--- config.mk ---
export PLATFORM = asap7
export DESIGN_NAME = seq_arith_unit
export DESIGN_NICKNAME = d
export VERILOG_FILES = /design/src/rtl/seq_arith_unit.sv
export SDC_FILE = /design/constraint.sdc
export NUM_CORES = 1
export LEC_CHECK = 0
export ABC_AREA = 1
export BUFFER_PORTS_ARGS = -buffer_cell BUFx2_ASAP7_75t_R
export CAP_MARGIN = 20
export CORE_ASPECT_RATIO = 0.9
export CORE_UTILIZATION = 55
export CORNER = WC
export CTS_CLUSTER_DIAMETER = 20
export CTS_CLUSTER_SIZE = 8
export DETAILED_ROUTE_END_ITERATION = 12
export PLACE_DENSITY = 0.86
export SLEW_MARGIN = 25
export SYNTH_ARGS = -nofsm -noshare
export SYNTH_HDL_FRONTEND = slang
export SYNTH_SLANG_ARGS = --single-unit
export TNS_END_PERCENT = 1
--- constraint.sdc ---
# times in ps, capacitances in fF
create_clock -name clk -period 460 [get_ports clk]
set_input_delay 46 -clock clk [delete_from_list [all_inputs] [get_ports clk]]
set_output_delay 46 -clock clk [all_outputs]
set_load 1 [all_outputs]
--- src/rtl/seq_arith_unit.sv ---
// Sequential arithmetic unit: registers op_a+op_b on accept, then forms op_a*op_b
// with a fixed-length shift-and-add loop and holds both until consumed downstream.
module seq_arith_unit #(
  parameter int WIDTH = 8
) (
  input  logic                 clk,
  input  logic                 rst_n,
  input  logic                 in_valid,
  output logic                 in_ready,
  input  logic [WIDTH-1:0]     op_a,
  input  logic [WIDTH-1:0]     op_b,
  output logic                 out_valid,
  input  logic                 out_ready,
  output logic [WIDTH:0]       sum,
  output logic [2*WIDTH-1:0]   product,
  output logic                 busy,
  output logic [7:0]           op_count
);

  localparam int CNT_W = $clog2(WIDTH + 1);
  localparam logic [CNT_W-1:0] LAST_ITER = CNT_W'(WIDTH - 1);

  typedef enum logic [1:0] {
    IDLE = 2'd0,
    MUL  = 2'd1,
    DONE = 2'd2
  } state_t;

  state_t               state;
  logic [2*WIDTH-1:0]   mcand;
  logic [WIDTH-1:0]     mplier;
  logic [2*WIDTH-1:0]   acc;
  logic [2*WIDTH-1:0]   acc_next;
  logic [CNT_W-1:0]     iter;

  // Partial product for the current multiplier bit; also feeds the final product load.
  always_comb begin
    acc_next = acc;
    if (mplier[0]) begin
      acc_next = acc + mcand;
    end
  end

  always_ff @(posedge clk or negedge rst_n) begin
    if (!rst_n) begin
      state     <= IDLE;
      in_ready  <= 1'b1;
      out_valid <= 1'b0;
      busy      <= 1'b0;
      mcand     <= '0;
      mplier    <= '0;
      acc       <= '0;
      iter      <= '0;
      sum       <= '0;
      product   <= '0;
      op_count  <= '0;
    end else begin
      case (state)
        IDLE: begin
          if (in_valid) begin
            mcand    <= {{WIDTH{1'b0}}, op_a};
            mplier   <= op_b;
            acc      <= '0;
            iter     <= '0;
            sum      <= {1'b0, op_a} + {1'b0, op_b};
            state    <= MUL;
            in_ready <= 1'b0;
            busy     <= 1'b1;
          end
        end
        MUL: begin
          acc    <= acc_next;
          mcand  <= mcand << 1;
          mplier <= mplier >> 1;
          iter   <= iter + CNT_W'(1);
          // Always WIDTH iterations, so latency never depends on operand values.
          if (iter == LAST_ITER) begin
            product   <= acc_next;
            state     <= DONE;
            busy      <= 1'b0;
            out_valid <= 1'b1;
          end
        end
        DONE: begin
          if (out_ready) begin
            state     <= IDLE;
            out_valid <= 1'b0;
            in_ready  <= 1'b1;
            op_count  <= op_count + 8'd1;
          end
        end
        default: begin
          state     <= IDLE;
          in_ready  <= 1'b1;
          out_valid <= 1'b0;
          busy      <= 1'b0;
        end
      endcase
    end
  end

endmodule

==> summary.md <==
| Metric | Value |
|---|---|
| Fraction of registers with async set/reset | 100.0% |
| Status | finished with violations |
| Post-Synthesis Cells | 628 |
| Drt total wl | 1609 µm |
| Vias per cell | about 6.7 |
| Leak pwr | ~910 nW |
| N_diodes | 0 |
| Routed Antenna Nets | 0 |
| Most frequent cells after synthesis | 98 x INVx1, 82 x DFFASRHQNx1, 73 x NOR2x1 |
| Iter 0 DRT Violations | 99 |
| Slowest CP cell | DFFASRHQNx1 |
| Sequential area share after synthesis | 36.90% |
| Register-to-register setup slack | -0.8 ps |
| CP Max Fanout | 5 |
| Unique masters post-synth | 38 |
| Max-slew violations | 0 |
| Ys Warns | 1 |
| Grt total ovfl | 0 |
| Worst-case clock buffer depth | 2 |
| Synthesis-to-finish area growth | 15.66% |
| TritonCTS buffer count | 9 |
| Mapped Area | 84.24 µm² |
| Failing checks | setup timing |
| Mean Syn Cell Area | approximately 0.13 µm² |
| DIE WIDTH | 15.05 µm |
| Main area contributors after synthesis | DFFASRHQNx1 37%, NOR2x1 7.6%, AOI21x1 7.5%, NAND2x1 6.5%, OAI21x1 6.0% |
| Setup crit start | mcand[6] |
| Critical path's largest stage delay | approximately 130 ps |
| Final Hold Fails | 0 |
| IO Port Bufs | 55 |
| Final Worst Setup Slack | -0.8263 ps |
| CTS root buffer | BUFx4 |
| CP required | ~520 ps |
| Final clock skew | approximately 6.3 ps |
| Final setup fails | 1 |
| Layout cell share with drive strength beyond 1 | 28.46% |
| Worst path cell trace | XNOR2x1 > BUFx6f > NOR2x1 > AND2x2 > INVx2 > OAI21x1 > XOR2x1 > AOI21x1 > OAI22x1 |
| Worst skew pair latency | 94 ps |
| Fin util | ~64% |
| GRT Total Usage | 9.505% |
| IO Pins | 56 |
| Routed M4 length | 182 µm |
| Nets | 820 |
| Synth Flop Type | DFFASRHQNx1 |
| CTS tree | done |
| Post-Layout Cell Count | between 800 and 900 |
| Layout fillers | 696 |
| Cell with the most instances after synthesis | INVx1 |
| GP Congestion | ~0.56 |
| WS Path Type | reg -> reg |
| Num rows | 43 |
| Unrepaired setup endpoints after global routing | yes |
| HPWL Detailed | 1246 µm |
| Max Clk Rate | 2170 MHz |
| Dpl cells | 849 |
| Routed wire per std cell | about 1.8 µm |
| Min Clock Period, post-route | 460.8 ps |
| Worst Setup End Kind | flop |
| Sink Count | 82 |
| Hold/Removal Path Class | in -> async |
| Pwr/cell area | 12,120 nW/µm² |
| Storage cell area | 31.08 µm² |
| Initial Util | between 50% and 60% |
| Worst Setup Start Kind | flop |
| DRC | 0 |
| VDD IR max | 5893 µV |
| Die Y | roughly 14 µm |
| Area leader, netlist | DFFASRHQNx1 |
| Number of max-cap violations | 0 |
| First-pass GRT wire length | 2601 µm |
| Multi-input logic area | 45.11 µm² |
| Vias in the first global route | 5,497 |
| Core ar. | 151.1 µm² |
| M3 wire len | 856 µm |
| Htree depth | 3 |
| Post-route M2 wirelength | 546 µm |
| Reg2reg start | mcand[6] |
| Initial DRT Pass Iterations | 4 |
| Post-route clock period utilization | 100.2% |
| Worst slew pin tran | 205.3 ps |
| Total vias in the final route | 5,934 |
| Post-synth top area share | 36.90% |
| Area of the die | between 200 and 250 µm² |
| Slew headroom | 35.83% |
| WP data arrival | 521 ps |
| Largest net degree at the start of global routing | slightly above 40 |
| Synthesized flop and latch total | 82 |
| Reg clk slew, reported paths | 38 ps |
## kinds of logic after synthesis
group | synth area share [%]
DFF | 36.90
and+or+nand+nor | 19.75
adders and majority gates | 0.8827
other | 0.05192
buffers and inverters | 9.571
AOI/OAI and AO/OA | 23.81
xor gates and xnor gates | 9.034
## final cells by class
type                    instances  share of cell area, %
multi-input cells             405                  46.30
flip-flops and latches         82                  31.90
repair buffers                116                  9.247
inverters                     101                  4.624
tie cells                      82                  3.681
well taps                      86                  2.574
clock buffers                  12                  1.377
clock inverters                 3                 0.2993
## power by group
part           internal [W]  switching [W]
Sequential         0.000257      0.0000623
Clock             0.0000437      0.0000561
Combinational      0.000341       0.000420
Total              0.000641       0.000539
## layer usage
layer | share of wire [%] | up-vias | track usage (%)
M3 | 53 | 380 | 20.35
M5 | 1.4 | 0 | 1.435
M2 | 34 | 3281 | 21.63
M1 | - | 2234 | -
M6 | 0 | 0 | 0
M4 | 11 | 39 | 2.734
M7 | 0 | - | 0
## cell usage in the layout, fill, tap and decap left out, drive strengths merged, types with 9 or more instances in the layout
master and count:
AND2 9, AO21 30, AO32 9, AOI21 54, BUF 128, DFFASRHQN 82, INV 104, NAND2 65
NOR2 79, OA211 14, OAI21 43, OAI22 11, TIEHI 82, XNOR2 14, XOR2 33
## state kept, by name, summed over array words and instances, names as in the netlist
signal and count:
acc 16, out_valid 1, mplier 8, in_ready 1
op_count 8, mcand 16, sum 9, product 16
busy 1, iter 4, state 2
## final timing paths
check                               to  depth (start not counted)
max                             acc[8]                          9
min                           in_ready                          4
max reg2reg                     acc[8]                          9
min reg2reg                     sum[4]                          1
max in group asynchronous  op_count[4]                          5
min in group clk              state[1]                          4
## worst max-delay path: cells and delay by family (launching register included)
| kind | cells | cell delay (ps) |
|---|---|---|
| flops | 1 | 130 |
| xor+xnor | 2 | 100 |
| compound gates | 3 | 79 |
| buf+inv | 2 | 53 |
| simple gates | 2 | 62 |
## metrics by stage
step,setup TNS [ps],power (W),cell area [µm²],worst slack (ps),hold slack (ps)
floorplan,0,0.0009520,87.79,7.027,3.158
global placement,0,0.001035,93.81,16.45,75.53
detailed placement,0,0.001050,93.81,7.388,75.56
CTS,0,0.001151,95.95,0.6395,1.382
global route,-33.60,0.001226,97.44,-10.71,0.3703
finish,-0.8263,0.001181,97.44,-0.8263,4.650
## timing repair
| item | 4_1_cts | 5_1_grt |
|---|---|---|
| setup endpoints to repair | 1 | 13 |
| gates resized for setup | 0 | 2 |
| pin swaps | 0 | 13 |
| hold buffers | 6 | 0 |
| cloned | 0 | 0 |
| endpoints found under the hold margin | 32 | 0 |
| setup buffers | 1 | 16 |
Power figures use the tool's default switching activity.
